**src/rtl/uart_pkg.sv**
```systemverilog
// Shared UART constants: byte width and default receive FIFO
// geometry.
package uart_pkg;

  localparam int BYTE_W      = 8;
  localparam int FIFO_DEPTH  = 16;
  localparam int FIFO_ADDR_W = $clog2(FIFO_DEPTH);

  localparam logic [7:0] ERR_MAX = 8'hFF;

endpackage

```
**src/rtl/uart_fifo_mem.sv**
```systemverilog
// Byte storage for the receive FIFO: one synchronous write port,
// one asynchronous read port, contents never reset.
module uart_fifo_mem
  import uart_pkg::*;
#(
  parameter int DEPTH  = FIFO_DEPTH,
  parameter int ADDR_W = $clog2(DEPTH)
) (
  input  logic              CLK,
  input  logic              we,
  input  logic [ADDR_W-1:0] waddr,
  input  logic [BYTE_W-1:0] wdata,
  input  logic [ADDR_W-1:0] raddr,
  output logic [BYTE_W-1:0] rdata
);

  logic [BYTE_W-1:0] mem [DEPTH];

  always_ff @(posedge CLK) begin
    if (we) mem[waddr] <= wdata;
  end

  assign rdata = mem[raddr];

endmodule

```
**src/rtl/uart_rx_fifo.sv**
```systemverilog
// UART receive FIFO: first-word-fall-through byte queue with a
// sticky overflow flag and a saturating framing-error counter.
module uart_rx_fifo
  import uart_pkg::*;
#(
  parameter int DEPTH  = FIFO_DEPTH,
  parameter int ADDR_W = $clog2(DEPTH)
) (
  input  logic              CLK,
  input  logic              rst_n,
  input  logic              rx_ready,
  input  logic [BYTE_W-1:0] rx_data,
  input  logic              framing_error,
  input  logic              rd_ready,
  output logic              rd_valid,
  output logic [BYTE_W-1:0] rd_data,
  output logic [ADDR_W:0]   count,
  output logic              full,
  output logic              overflow,
  input  logic              clr_overflow,
  output logic [7:0]        err_count,
  input  logic              clr_err
);

  localparam logic [ADDR_W:0] DEPTH_C = (ADDR_W+1)'(DEPTH);
  localparam logic [ADDR_W:0] ONE     = (ADDR_W+1)'(1);

  logic [ADDR_W:0] wr_ptr;
  logic [ADDR_W:0] rd_ptr;
  logic            push;
  logic            pop;
  logic            drop;

  // Extra pointer bit tells full apart from empty.
  assign count    = wr_ptr - rd_ptr;
  assign rd_valid = (count != '0);
  assign full     = (count == DEPTH_C);

  assign pop  = rd_valid & rd_ready;
  assign push = rx_ready & (~full | pop);
  assign drop = rx_ready & full & ~pop;

  always_ff @(posedge CLK) begin
    if (!rst_n) begin
      wr_ptr <= '0;
      rd_ptr <= '0;
    end else begin
      if (push) wr_ptr <= wr_ptr + ONE;
      if (pop)  rd_ptr <= rd_ptr + ONE;
    end
  end

  // A drop in the same cycle as a clear keeps the flag set.
  always_ff @(posedge CLK) begin
    if (!rst_n)            overflow <= 1'b0;
    else if (drop)         overflow <= 1'b1;
    else if (clr_overflow) overflow <= 1'b0;
  end

  always_ff @(posedge CLK) begin
    if (!rst_n)
      err_count <= '0;
    else if (clr_err)
      err_count <= {7'd0, framing_error};
    else if (framing_error && err_count != ERR_MAX)
      err_count <= err_count + 8'd1;
  end

  uart_fifo_mem #(
    .DEPTH  (DEPTH),
    .ADDR_W (ADDR_W)
  ) u_mem (
    .CLK   (CLK),
    .we    (push),
    .waddr (wr_ptr[ADDR_W-1:0]),
    .wdata (rx_data),
    .raddr (rd_ptr[ADDR_W-1:0]),
    .rdata (rd_data)
  );

endmodule

```
**config.mk**
```make
export PLATFORM = asap7
export DESIGN_NAME = uart_rx_fifo
export DESIGN_NICKNAME = d
export VERILOG_FILES = /design/src/rtl/uart_pkg.sv /design/src/rtl/uart_fifo_mem.sv /design/src/rtl/uart_rx_fifo.sv
export SDC_FILE = /design/constraint.sdc
export NUM_CORES = 1
export LEC_CHECK = 0
export BUFFER_PORTS_ARGS = -buffer_cell BUFx2_ASAP7_75t_R
export CAP_MARGIN = 10
export CORE_UTILIZATION = 30
export CORNER = TC
export CTS_CLUSTER_DIAMETER = 5
export CTS_CLUSTER_SIZE = 16
export DETAILED_ROUTE_END_ITERATION = 16
export MAX_ROUTING_LAYER = M5
export PLACE_DENSITY = 0.52
export REMOVE_ABC_BUFFERS = 1
export SLEW_MARGIN = 10
export SYNTH_ARGS = -nofsm -noshare
export SYNTH_HDL_FRONTEND = slang
export SYNTH_SLANG_ARGS = --single-unit
export TNS_END_PERCENT = 100
```
**constraint.sdc**
```tcl
# times in ps, capacitances in fF
create_clock -name CLK -period 940 [get_ports CLK]
set_input_delay 47 -clock CLK [delete_from_list [all_inputs] [get_ports CLK]]
set_output_delay 47 -clock CLK [all_outputs]
set_load 1 [all_outputs]
```
Yosys cells after proc, flatten, opt, wreduce, memory -nomap -nowiden
Memory sizes are Yosys's and may differ from the RTL's. A register that Yosys moved wholly into a read port is not among the register bits.
Index checks and enable logic that the tools add are counted.

word-level totals
  bits in registers = 19
  RAM bits = 128
  bits of input ports = 15
  memories kept = 1

operators by class
  $add $sub $neg = 4
  equal/unequal tests = 2
  multiplexer cells = 8
  bitwise logic cells = 8
  reductions and logical operators = 5

memory list
  name       words  bits a word  rd ports  clocked after memory_dff  write ports  line                 RTL
  u_mem.mem  16     8            1         1                         1            uart_fifo_mem.sv:17  logic [BYTE_W-1:0] mem [DEPTH];

operator list
  operator                                     count
  adder 5 x 1 -> 5 bit, second input constant  2
  adder 8 x 1 -> 8 bit, second input constant  1
  2-to-1 mux 4 bit                             2
  != test 8 bit, second input constant         1
  2-to-1 mux 1 bit                             6
  == test 5 bit, second input constant         1
  nonzero test 5 bit                           1
  subtractor 5 bit                             1
  AND 1 bit                                    4
  nonzero test 2 bit                           2
  NOT 1 bit                                    3
  OR reduction 2 bit                           1
  logical AND 1 bit                            1
  OR 1 bit                                     1

Longest topological paths before layout
Gate-level depths: netlist of run 1.

  depth in word-level cells = 7
  gate-level depth with buffers = 13
  depth with buffers taken out = 10

Modules after synthesis
From an unflattened synthesis of run 1, not the netlist that was laid out.

second synthesis, totals
  cells, all modules = 825
  area, all modules = 108.023 um^2

by module, submodules not included
  module         instances  cells each  area an instance (um^2)  sequential area each (um^2)
  uart_fifo_mem  1          694         90.454                   37.325
  uart_rx_fifo   1          131         17.569                   5.540

Worst setup path after synthesis of run 1
No wires, ideal clock.

  kind = register to register
  start point = register wr_ptr[0]
  end point = memory u_mem.mem[12][5]
  setup time = 18.0 ps
  arrival time = 400.0 ps
  required time = 922.0 ps
  path slack = 522.1 ps
  stages on the path, launching flop included = 14
  path buffers = 4
  path through = DFFHQNx1 > BUFx2 > AND2x2 > FAx1 > XNOR2x2 > XNOR2x2 > NAND3x1 > AOI21x1 > BUFx6f > AO21x1 > BUFx6f > BUFx6f > NAND2x1 > OA21x2

between the ends
  word-level cells in the longest chain between the ends = 7
  elaborated cells between the ends (all ways) = 9

ends and longest elaborated chain
  what                                                        line                                    RTL
  from (decl)                                                 uart_rx_fifo.sv:28                      logic [ADDR_W:0] wr_ptr;
  from (signal assigned)                                      uart_rx_fifo.sv:48                      if (push) wr_ptr <= wr_ptr + ONE;
  subtractor 5 bit                                            uart_rx_fifo.sv:35                      assign count = wr_ptr - rd_ptr;
  nonzero test 5 bit / == test 5 bit (equally long branches)  uart_rx_fifo.sv:36, uart_rx_fifo.sv:37
  AND 1 bit / NOT 1 bit (equally long branches)               uart_rx_fifo.sv:39, uart_rx_fifo.sv:40
  OR 1 bit                                                    uart_rx_fifo.sv:40                      assign push = rx_ready & (~full | pop);
  AND 1 bit                                                   uart_rx_fifo.sv:40
  2-to-1 mux 1 bit                                            uart_fifo_mem.sv:20                     if (we) mem[waddr] <= wdata;
  2-to-1 mux 1 bit (implied by the code)                      uart_fifo_mem.sv:20
  to (decl)                                                   uart_fifo_mem.sv:17

Several ways; a longest one is shown, not always the timed one.

==> metrics.md, run 1 <==
| Metric | Value |
|---|---|
| Outcome | `complete, no violations` |
| Pwr dens | `5270 mW/mm^2` |
| Fin. Hold Viols | `0` |
| Top Layer Used | `M5` |
| CP Max Fanout | `72` |
| WP data arrival | `490 ps` |
| Critical path type | `reg2out` |
| Pin count of the biggest net entering global routing | `73` |
| DRC | `0` |
| Ys async rst share | `0%` |
| Cell Area, Synth | `112 um^2` |
| Max IR drop VDD | `0.00176 V` |
| GPL Wtd Cong | `0.568` |
| Yosys reg bits | `151` |
| P_int | `455 uW` |
| Clock root cell | `BUFx4` |
| Synth Flop Type | `DFFHQNx1` |
| Synth Instances | `900` |
| Worst-Skew Late Latency | `86 ps` |
| Final Max Slew Viols | `0` |
| Wirelength per Cell | `2.22 um` |
| Initial Util | `30.3%` |
| Placeable Area | `370 um^2` |
| Final wirelength | `2.33 mm` |
| Clk network pwr share | `35.6%` |
| Final Setup Violations | `0` |
| Diodes inserted | `0` |
| Worst Clk Skew | `5.99 ps` |
| M2 WL | `1.12 mm` |
| Sw Share | `27.6%` |
| CTS tree | `done` |
| Period utilisation layout | `57.1%` |
| Share of cells above drive strength 1 | `34.0%` |
| Final Critical Period | `537 ps` |
| WL M3 | `1.07 mm` |
| Total CTS buffers | `17` |
| Synth cell types | `37` |
| Io pins | `39` |
| Worst Hold Margin | `6.32 ps` |
| Post-route ant nets | `0` |
| All-Layer GR Usage | `8.11%` |
| Clk sinks | `151` |
| Chip Width | `21.3 um` |
| Fmax | `1860 MHz` |
| RSZ-0062 raised after global routing | `false` |
| Max_cap viols | `0` |
| Worst-Margin Slew | `224 ps` |
| WL M4 | `104 um` |
| Register share of total power | `40.6%` |
| H-Tree Depth | `4` |
| Starting DRT DRC Count | `128` |
| DRT Pass-1 Iters | `4` |
| Setup TNS | `0 ps` |
| Register area share after synthesis | `39.4%` |
| Global-route wire length before repair | `3.58 mm` |
| Sw Pwr | `173 uW` |
| Vias in the first global route | `6674` |
| GR Overflow Total | `0` |
| Final #Nets | `908` |
| Worst setup EP type | `primary output` |
| Clock Path Buffers | `2` |
| Dpl hpwl | `1.49 mm` |
| Crit start category | `register` |
| CTS resizes | `0` |
| Cell row count | `71` |
| HP Class | `in2reg` |
| Comb pwr share | `23.9%` |
| P&R area growth vs syn | `6.72%` |
| DIE AREA | `454 um^2` |
| Mean Syn Cell Area | `0.124 um^2` |
| P_leak | `109 nW` |
| Clk slew on worst S/H paths | `17 ps` |
| Chip Height | `21.3 um` |
| Critical Path RT | `893 ps` |
| Syn. warnings | `1` |
| Vias | `7359` |
| Max-slew headroom | `30.1%` |
| Vias/cell | `7.03` |
| Port bufs | `38` |
## metrics by stage
step	total power, mW	setup slack (ps)	util [%]	cell area (um^2)	std cells
6_report	0.629	403	32.3	119	1047
5_1_grt	0.647	381	32.3	119	1047
2_1_floorplan	0.385	301	-	105	830
3_3_place_gp	0.412	454	30.3	112	1012
3_5_place_dp	0.412	454	30.3	112	1012
4_1_cts	0.633	401	32.3	119	1047
## registers in the layout (all words and copies together) (netlist names), named ones only
name	cells
err_count	8
rd_ptr	5
wr_ptr	5
overflow	1
u_mem.mem	128
## synthesized netlist by cell type (12+ instances only)
master    instances  area [um^2]
BUFx3            12         1.05
INVx1           108         4.72
OA211x2          62         7.23
OR3x1            23         2.01
NAND2x1         144         12.6
AO21x1           66         5.77
AO21x2           30         3.06
OA21x2           94         9.59
DFFHQNx1        151         44.0
BUFx2            42         3.06
AND2x2           16         1.40
AND3x1           67         5.86
BUFx6f           12         1.75
## layout by cell type (no fill, tap or decap), drive strengths merged, types with 2 or more instances in the layout
| cell type | n |
|---|---|
| DFFHQN | 151 |
| NAND2 | 150 |
| INV | 115 |
| AO21 | 96 |
| OA21 | 94 |
| BUF | 69 |
| AND3 | 68 |
| OA211 | 62 |
| OR3 | 23 |
| AND2 | 16 |
| NOR2 | 10 |
| OAI21 | 10 |
| XNOR2 | 9 |
| OR5 | 9 |
| OR2 | 3 |
| AOI21 | 3 |
| XOR2 | 2 |
| OR4 | 2 |
| CKINVDC | 2 |
## area by class of cell
| cell class | count | area, um^2 |
|---|---|---|
| repair buffers | 43 | 3.16 |
| inverters | 111 | 4.94 |
| multi-input cells | 568 | 56.0 |
| clock buffers | 26 | 6.05 |
| flip-flops and latches | 151 | 44.1 |
| clock inverters | 6 | 1.04 |
| fillers | 1717 | 250 |
| well taps | 142 | 4.14 |
## layer usage
layer  global-route usage (%)  vias up
M1                          -     2983
M2                       16.1     4112
M7                          -        -
M4                       1.48       31
M3                       11.6      233
M6                          -        0
M5                       1.16        0
## worst max-delay path, stage by stage, from the launching register on
cell and delay, ps:
DFFHQNx3 108, BUFx3 109, NAND2x1 18, OA211x2 45, OR3x1 31, AND3x1 20
AO21x1 25, BUFx2 21
## what timing repair did
action	in CTS	in global routing
setup buffers	0	0
endpoints found under the hold margin	3	0
hold buffers	3	0
## worst paths after layout
kind | from | endpoint | slack, ps | cells past startpoint
hold reg to reg | err_count[7] | err_count[7] | 56 | 1
setup reg to reg | wr_ptr[1] | u_mem.mem[8][0] | 452 | 8
hold / removal | clr_err | err_count[0] | 6 | 3
setup / recovery | register | rd_data[7] | 403 | 7
## cells by family after synthesis
| kind of cell | count (synthesis) | share of synthesized area, % |
|---|---|---|
| flip-flops | 151 | 39.4 |
| AND/OR/NAND/NOR | 284 | 22.9 |
| buffers and inverters | 181 | 10.6 |
| adder cells (fa/ha/maj) | 2 | 0.300 |
| AO/OA/AOI/OAI | 271 | 25.2 |
| XOR/XNOR | 11 | 1.58 |
## power by group through the flow
| stage | registers (mW) | logic, mW | clock network (mW) |
|---|---|---|---|
| finish | 0.255 | 0.150 | 0.224 |
| global route | 0.257 | 0.159 | 0.231 |
| CTS | 0.255 | 0.151 | 0.226 |
| detailed placement | 0.262 | 0.151 | 0 |
| global placement | 0.262 | 0.150 | 0 |
| floorplan | 0.267 | 0.118 | 0 |
Note: power is estimated with default switching activity, not from simulation.
==> run 2, diff against run 1 <==
ABC_AREA = 1   (was not set)
clock period = 540 ps   (was 940 ps; I/O delays follow)
==> run 2 against run 1 <==
Against the previous run: wire length is 31% higher; synthesized cell count up 25%; clock power is 130% higher; critical path depth is 4 higher; combinational power grew to 3.2 times the previous value; count of clock-buffer cells in the layout stayed put; largest cell class unchanged.
==> metrics.md, run 2 <==
| Metric | Value |
|---|---|
| Clk slew on worst S/H paths | `13 ps` |
| DIE AREA | `550 um^2` |
| Top cells by count, synth | `INVx1 (174), NAND2x1 (168), DFFHQNx1 (151)` |
| Biggest regs | `u_mem.mem x128, err_count x8` |
| Worst setup EP type | `register` |
| Reg2Reg Depth | `11` |
| Total power draw | `1.41 mW` |
| Design area | `149 um^2` |
| Worst-Margin Slew | `233 ps` |
| Bufs and invs on worst path | `2` |
| P&R area growth vs syn | `7.84%` |
| WP data arrival | `547 ps` |
| DRT Pass-1 Iters | `4` |
| Crit start category | `register` |
| Synth cell types | `28` |
| FF-to-FF Start | `wr_ptr[0]` |
| Starting DRT DRC Count | `99` |
| P_int | `948 uW` |
| GR Util M3 | `13.1%` |
| M2 Track Usage GR | `16.8%` |
| M4 GRT Util | `1.74%` |
| # fillers | `2084` |
| Clk network pwr share | `35.7%` |
| Final wirelength | `3.06 mm` |
| Max stage delay cell, worst path | `DFFHQNx1` |
| Synth area leaders | `DFFHQNx1 (32%), NAND3x1 (15%), OAI21x1 (11%), NAND2x1 (11%), OA21x2 (6.4%)` |
| Top-area cell type share of the netlist area | `31.9%` |
| Synth Flop Type | `DFFHQNx1` |
| Clock root cell | `BUFx8` |
| H-Tree Depth | `4` |
| Cell row count | `79` |
| Final Critical Period | `476 ps` |
| Most frequent cell after synthesis | `INVx1` |
| Clk sinks | `151` |
| Clock Path Buffers | `2` |
| Total CTS buffers | `17` |
| Period utilisation layout | `88.2%` |
| Max_cap viols | `0` |
| Port bufs | `38` |
| Worst-Skew Late Latency | `79 ps` |
| HP Class | `in2reg` |
| Post-route core utilization | `32.6%` |
| Fin. Hold Viols | `0` |
| Ys async rst share | `0%` |
| Sw Share | `32.9%` |
| GPL Wtd Cong | `0.602` |
| Setup WS pre-CTS | `105 ps` |
| CTS resizes | `0` |
| CTS tree | `done` |
| Io pins | `39` |
| GRT busiest layer | `M2` |
| Chip Width | `23.4 um` |
| Sw Pwr | `466 uW` |
| Chip Height | `23.4 um` |
| Initial Util | `30.3%` |
| Post-synth top area cell | `DFFHQNx1` |
| Pin count of the biggest net entering global routing | `102` |
| Final worst setup slack | `63.7 ps` |
| Max IR drop VDD | `0.00453 V` |
| Largest stage delay on the critical path | `82 ps` |
| Post-route ant nets | `0` |
| Diodes inserted | `0` |
| Crit-path cells | `NAND2x1, INVx1, FAx1, OAI21x1, AOI21x1, XOR2x2, NOR2x2, AOI21x1, BUFx10, NAND3x1, NAND2x1` |
| Fmax | `2100 MHz` |
| Register share of total power | `30.5%` |
| Final Max Slew Viols | `0` |
| Outcome | `complete, no violations` |
| Vias/cell | `7.04` |
| Hold Path End | `err_count[6]` |
| Final Setup Violations | `0` |
| Pwr dens | `9500 mW/mm^2` |
| DRC | `0` |
| Syn. warnings | `1` |
| Most frequent cells in the layout | `INVx1 (173), NAND2x1 (168), DFFHQNx1 (150)` |
| RSZ-0062 raised after global routing | `false` |
| Placeable Area | `456 um^2` |
| All-Layer GR Usage | `8.78%` |
| Cells on Worst Hold Path | `4` |
| Final #Nets | `1125` |
| Vias in the first global route | `8304` |
| Vias | `9009` |
| Worst Clk Skew | `6.67 ps` |
| CP top delay family | `simple AND/OR/NAND/NOR gates` |
| Share of cells above drive strength 1 | `19.1%` |
| Placed Area | `139 um^2` |
| Comb pwr share | `33.8%` |
| Setup TNS | `0 ps` |
| Reg-to-Reg End | `u_mem.mem[8][0]` |
| Most common cell after layout, fill and taps aside | `INVx1` |
| Dpl hpwl | `1.95 mm` |
| Reg2Reg Setup Slack | `64 ps` |
| Wirelength per Cell | `2.39 um` |
| Cell Area, Synth | `138 um^2` |
| Register area share after synthesis | `31.9%` |
| Mean Syn Cell Area | `0.123 um^2` |
| Critical path type | `reg2reg` |
| Synth Instances | `1122` |
| Critical Path RT | `611 ps` |
| Worst Hold Launch | `clr_err` |
| Max-slew headroom | `27.3%` |
| GR Overflow Total | `0` |
| Global-route wire length before repair | `4.63 mm` |
| Largest Register | `u_mem.mem` |
| Max reg flops | `128` |
| Yosys reg bits | `151` |
| P_leak | `131 nW` |
| CP Max Fanout | `47` |
==> run 2: worst reg2reg max path, delay by kind of cell, from the launching register on <==
kind,cells,stage delay [ps]
AO/OA/AOI/OAI,3,81
XOR/XNOR,1,36
adder cells (fa/ha/maj),1,34
buffers and inverters,2,58
flip-flops,1,82
AND/OR/NAND/NOR,4,177
==> run 2: area by class of cell <==
class	count	area, um^2	area share (%)
clock buffers	26	8.33	5.59
clock inverters	6	0.627	0.421
inverters	178	7.89	5.30
multi-input cells	703	78.3	52.6
flip-flops and latches	151	44.0	29.6
well taps	158	4.61	3.10
repair buffers	58	5.03	3.38
==> run 2: routing by layer <==
layer | part of all wire, % | wire length (um) | vias to the layer above
M4 | 6.1 | 187 | 38
M3 | 47 | 1440 | 321
M6 | 0 | 0 | 0
M5 | 1.4 | 44 | 0
M1 | - | - | 3567
M7 | 0 | 0 | -
M2 | 45 | 1380 | 5083
==> run 2: worst max path at each step <==
stage                       endpoint  cells after the start       from
floorplan                  wr_ptr[2]                     10  wr_ptr[0]
global placement    u_mem.mem[13][5]                     12  wr_ptr[0]
detailed placement  u_mem.mem[12][1]                     11  wr_ptr[0]
CTS                 u_mem.mem[13][3]                     12  wr_ptr[0]
global route        u_mem.mem[11][7]                     12  wr_ptr[0]
finish               u_mem.mem[8][0]                     11  wr_ptr[0]
==> run 2: power by group through the flow <==
stage / Sequential (mW) / Clock, mW / Combinational [mW]
final: 0.431 / 0.504 / 0.479
after global placement: 0.441 / 0 / 0.481
after floorplan: 0.454 / 0 / 0.363
after global routing: 0.433 / 0.521 / 0.505
after CTS: 0.431 / 0.509 / 0.484
after detailed placement: 0.441 / 0 / 0.481
==> run 2: timing repair <==
item	CTS	global route
hold endpoints to repair	11	0
hold buffers	9	0
setup buffers	0	0
==> run 2: through the flow <==
step,instances,hold slack (ps)
6_report,1280,4.47
4_1_cts,1280,1.00
3_3_place_gp,1239,53.4
5_1_grt,1280,1.43
2_1_floorplan,1032,30.1
3_5_place_dp,1239,53.8
==> run 2: cells by family (layout without fill, tap and decap cells) <==
family | after synthesis | count (layout) | synth area share [%]
AO/OA/AOI/OAI | 302 | 302 | 23.5
XOR/XNOR | 13 | 13 | 1.52
adder cells (fa/ha/maj) | 1 | 1 | 0.148
buffers and inverters | 268 | 268 | 11.4
flip-flops | 151 | 151 | 31.9
AND/OR/NAND/NOR | 387 | 387 | 31.5
==> run 3, diff against run 2 <==
ABC_AREA = not set   (was 1)
==> run 3 against run 2 <==
Against the previous run: global-route usage fell by 0.40 points; critical path type unchanged; largest power group is now sequential cells; highest routed layer unchanged; wire length fell by 21%; design area fell by 20%; utilization fell by 0.26 points; register-to-register slack got worse by 5 ps; critical path depth fell by 1; first-iteration DRC count rose by 54%; non-clock buffer count rose by 11.
==> metrics.md, run 3 (same netlist as run 1, synthesis figures left out) <==
| Metric | Value |
|---|---|
| Design area | `120 um^2` |
| Port bufs | `38` |
| CTS tree | `done` |
| HP Class | `in2reg` |
| Clock root cell | `BUFx4` |
| Max reg flops | `128` |
| DRT Pass-1 Iters | `4` |
| Max_cap viols | `0` |
| Starting DRT DRC Count | `152` |
| Post-CTS Setup Inserts | `0` |
| GPL Wtd Cong | `0.576` |
| Most frequent cells in the layout | `DFFHQNx1 (149), NAND2x1 (144), INVx1 (108)` |
| H-Tree Depth | `4` |
| Bufs and invs on worst path | `1` |
| Max-slew headroom | `47.2%` |
| Clk slew on worst S/H paths | `17 ps` |
| Final wirelength | `2.40 mm` |
| Cells on Worst Hold Path | `4` |
| DIE AREA | `454 um^2` |
| Largest stage delay on the critical path | `72 ps` |
| Vias in the first global route | `6801` |
| Chip Width | `21.3 um` |
| RSZ-0062 raised after global routing | `false` |
| Total CTS buffers | `17` |
| Period utilisation layout | `89.1%` |
| P&R area growth vs syn | `6.92%` |
| Cell row count | `71` |
| CP Max Fanout | `36` |
| Max stage delay cell, worst path | `OA21x2` |
| Worst-Skew Late Latency | `85 ps` |
| Clock Path Buffers | `2` |
| P_leak | `110 nW` |
| Critical Path RT | `611 ps` |
| Worst Clk Skew | `5.51 ps` |
| DRC | `0` |
| Wirelength per Cell | `2.24 um` |
| All-Layer GR Usage | `8.38%` |
| Max IR drop VDD | `0.00268 V` |
| Fin. Hold Viols | `0` |
| Clk sinks | `151` |
| Post-route ant nets | `0` |
| CP top delay family | `compound AO/OA/AOI/OAI gates` |
| Setup TNS | `0 ps` |
| Chip Height | `21.3 um` |
| Worst setup EP type | `register` |
| Final Critical Period | `481 ps` |
| Fmax | `2080 MHz` |
| Final Setup Violations | `0` |
| Critical path type | `reg2reg` |
| Crit-path cells | `INVx1, AND2x2, FAx1, XNOR2x2, XNOR2x2, NAND3x1, AO21x2, OA21x2, NAND2x2, AO21x2` |
| Largest Register | `u_mem.mem` |
| Dpl hpwl | `1.52 mm` |
| Reg2Reg Depth | `10` |
| Pin count of the biggest net entering global routing | `57` |
| Worst-Margin Slew | `169 ps` |
| Pwr dens | `8600 mW/mm^2` |
| Placeable Area | `370 um^2` |
| Crit start category | `register` |
| Biggest regs | `u_mem.mem x128, err_count x8` |
| Placed Area | `113 um^2` |
| Crit path depth | `10` |
| Io pins | `39` |
| Share of cells above drive strength 1 | `35.7%` |
| Diodes inserted | `0` |
| GR Overflow Total | `0` |
| WP data arrival | `552 ps` |
| Initial Util | `30.3%` |
| Outcome | `complete, no violations` |
| Final Max Slew Viols | `0` |
| Global-route wire length before repair | `3.66 mm` |
| Vias/cell | `7.02` |
| # fillers | `1739` |
| Final #Nets | `934` |
| Total power draw | `1.03 mW` |
| CTS resizes | `0` |
| Most common cell after layout, fill and taps aside | `DFFHQNx1` |
| Vias | `7515` |
[run 3: layout make-up]
cell class	instances	area [um^2]	share of cell area, %
tap	142	4.14	3.46
inverter	111	4.94	4.13
multi-input combinational	568	56.0	46.8
clock inverter	8	0.729	0.609
sequential	151	44.1	36.8
clock buffer	22	4.49	3.75
timing repair buffer	69	5.25	4.39
[run 3: what timing repair did]
item | 4_1_cts | 5_1_grt
endpoints found under the hold margin | 103 | 0
setup endpoints to repair | 0 | 0
hold buffers | 24 | 0
[run 3: tightest hold or removal path, delay by kind of cell]
kind	cells	cell delay, ps
and+or+nand+nor	1	19
AOI/OAI and AO/OA	1	25
buffers and inverters	2	38
[run 3: per-stage QoR]
step                      util [%]  instances  setup slack, ps  hold WS [ps]
final                         32.4       1071             58.9          8.87
after global routing          32.4       1071             43.6          4.68
after CTS                     32.4       1071             65.1          4.10
after detailed placement      30.5       1017             68.8          57.1
after global placement        30.5       1017             73.7          57.7
after floorplan                  -        830            -78.7          28.9
[run 3: power by group]
| group | total (mW) | internal, mW | switching (mW) |
|---|---|---|---|
| sequential | 0.441 | 0.404 | 0.0370 |
| clock | 0.316 | 0.180 | 0.136 |
| combinational | 0.271 | 0.149 | 0.122 |
[run 3: worst paths after layout]
path | from | endpoint | slack [ps]
worst max-delay path | rd_ptr[0] | u_mem.mem[8][4] | 59
worst min-delay path | rd_ready | register | 9
worst max register to register | rd_ptr[0] | u_mem.mem[8][4] | 59
worst min register to register | err_count[7] | err_count[7] | 58
[run 3: routing by layer]
metal	track usage, %	wire length, um	vias to the layer above
M1	-	-	3033
M2	16.1	1130	4222
M3	12.4	1130	231
M4	1.49	107	29
M5	1.41	34	0
M6	-	0	0
M7	-	0	-
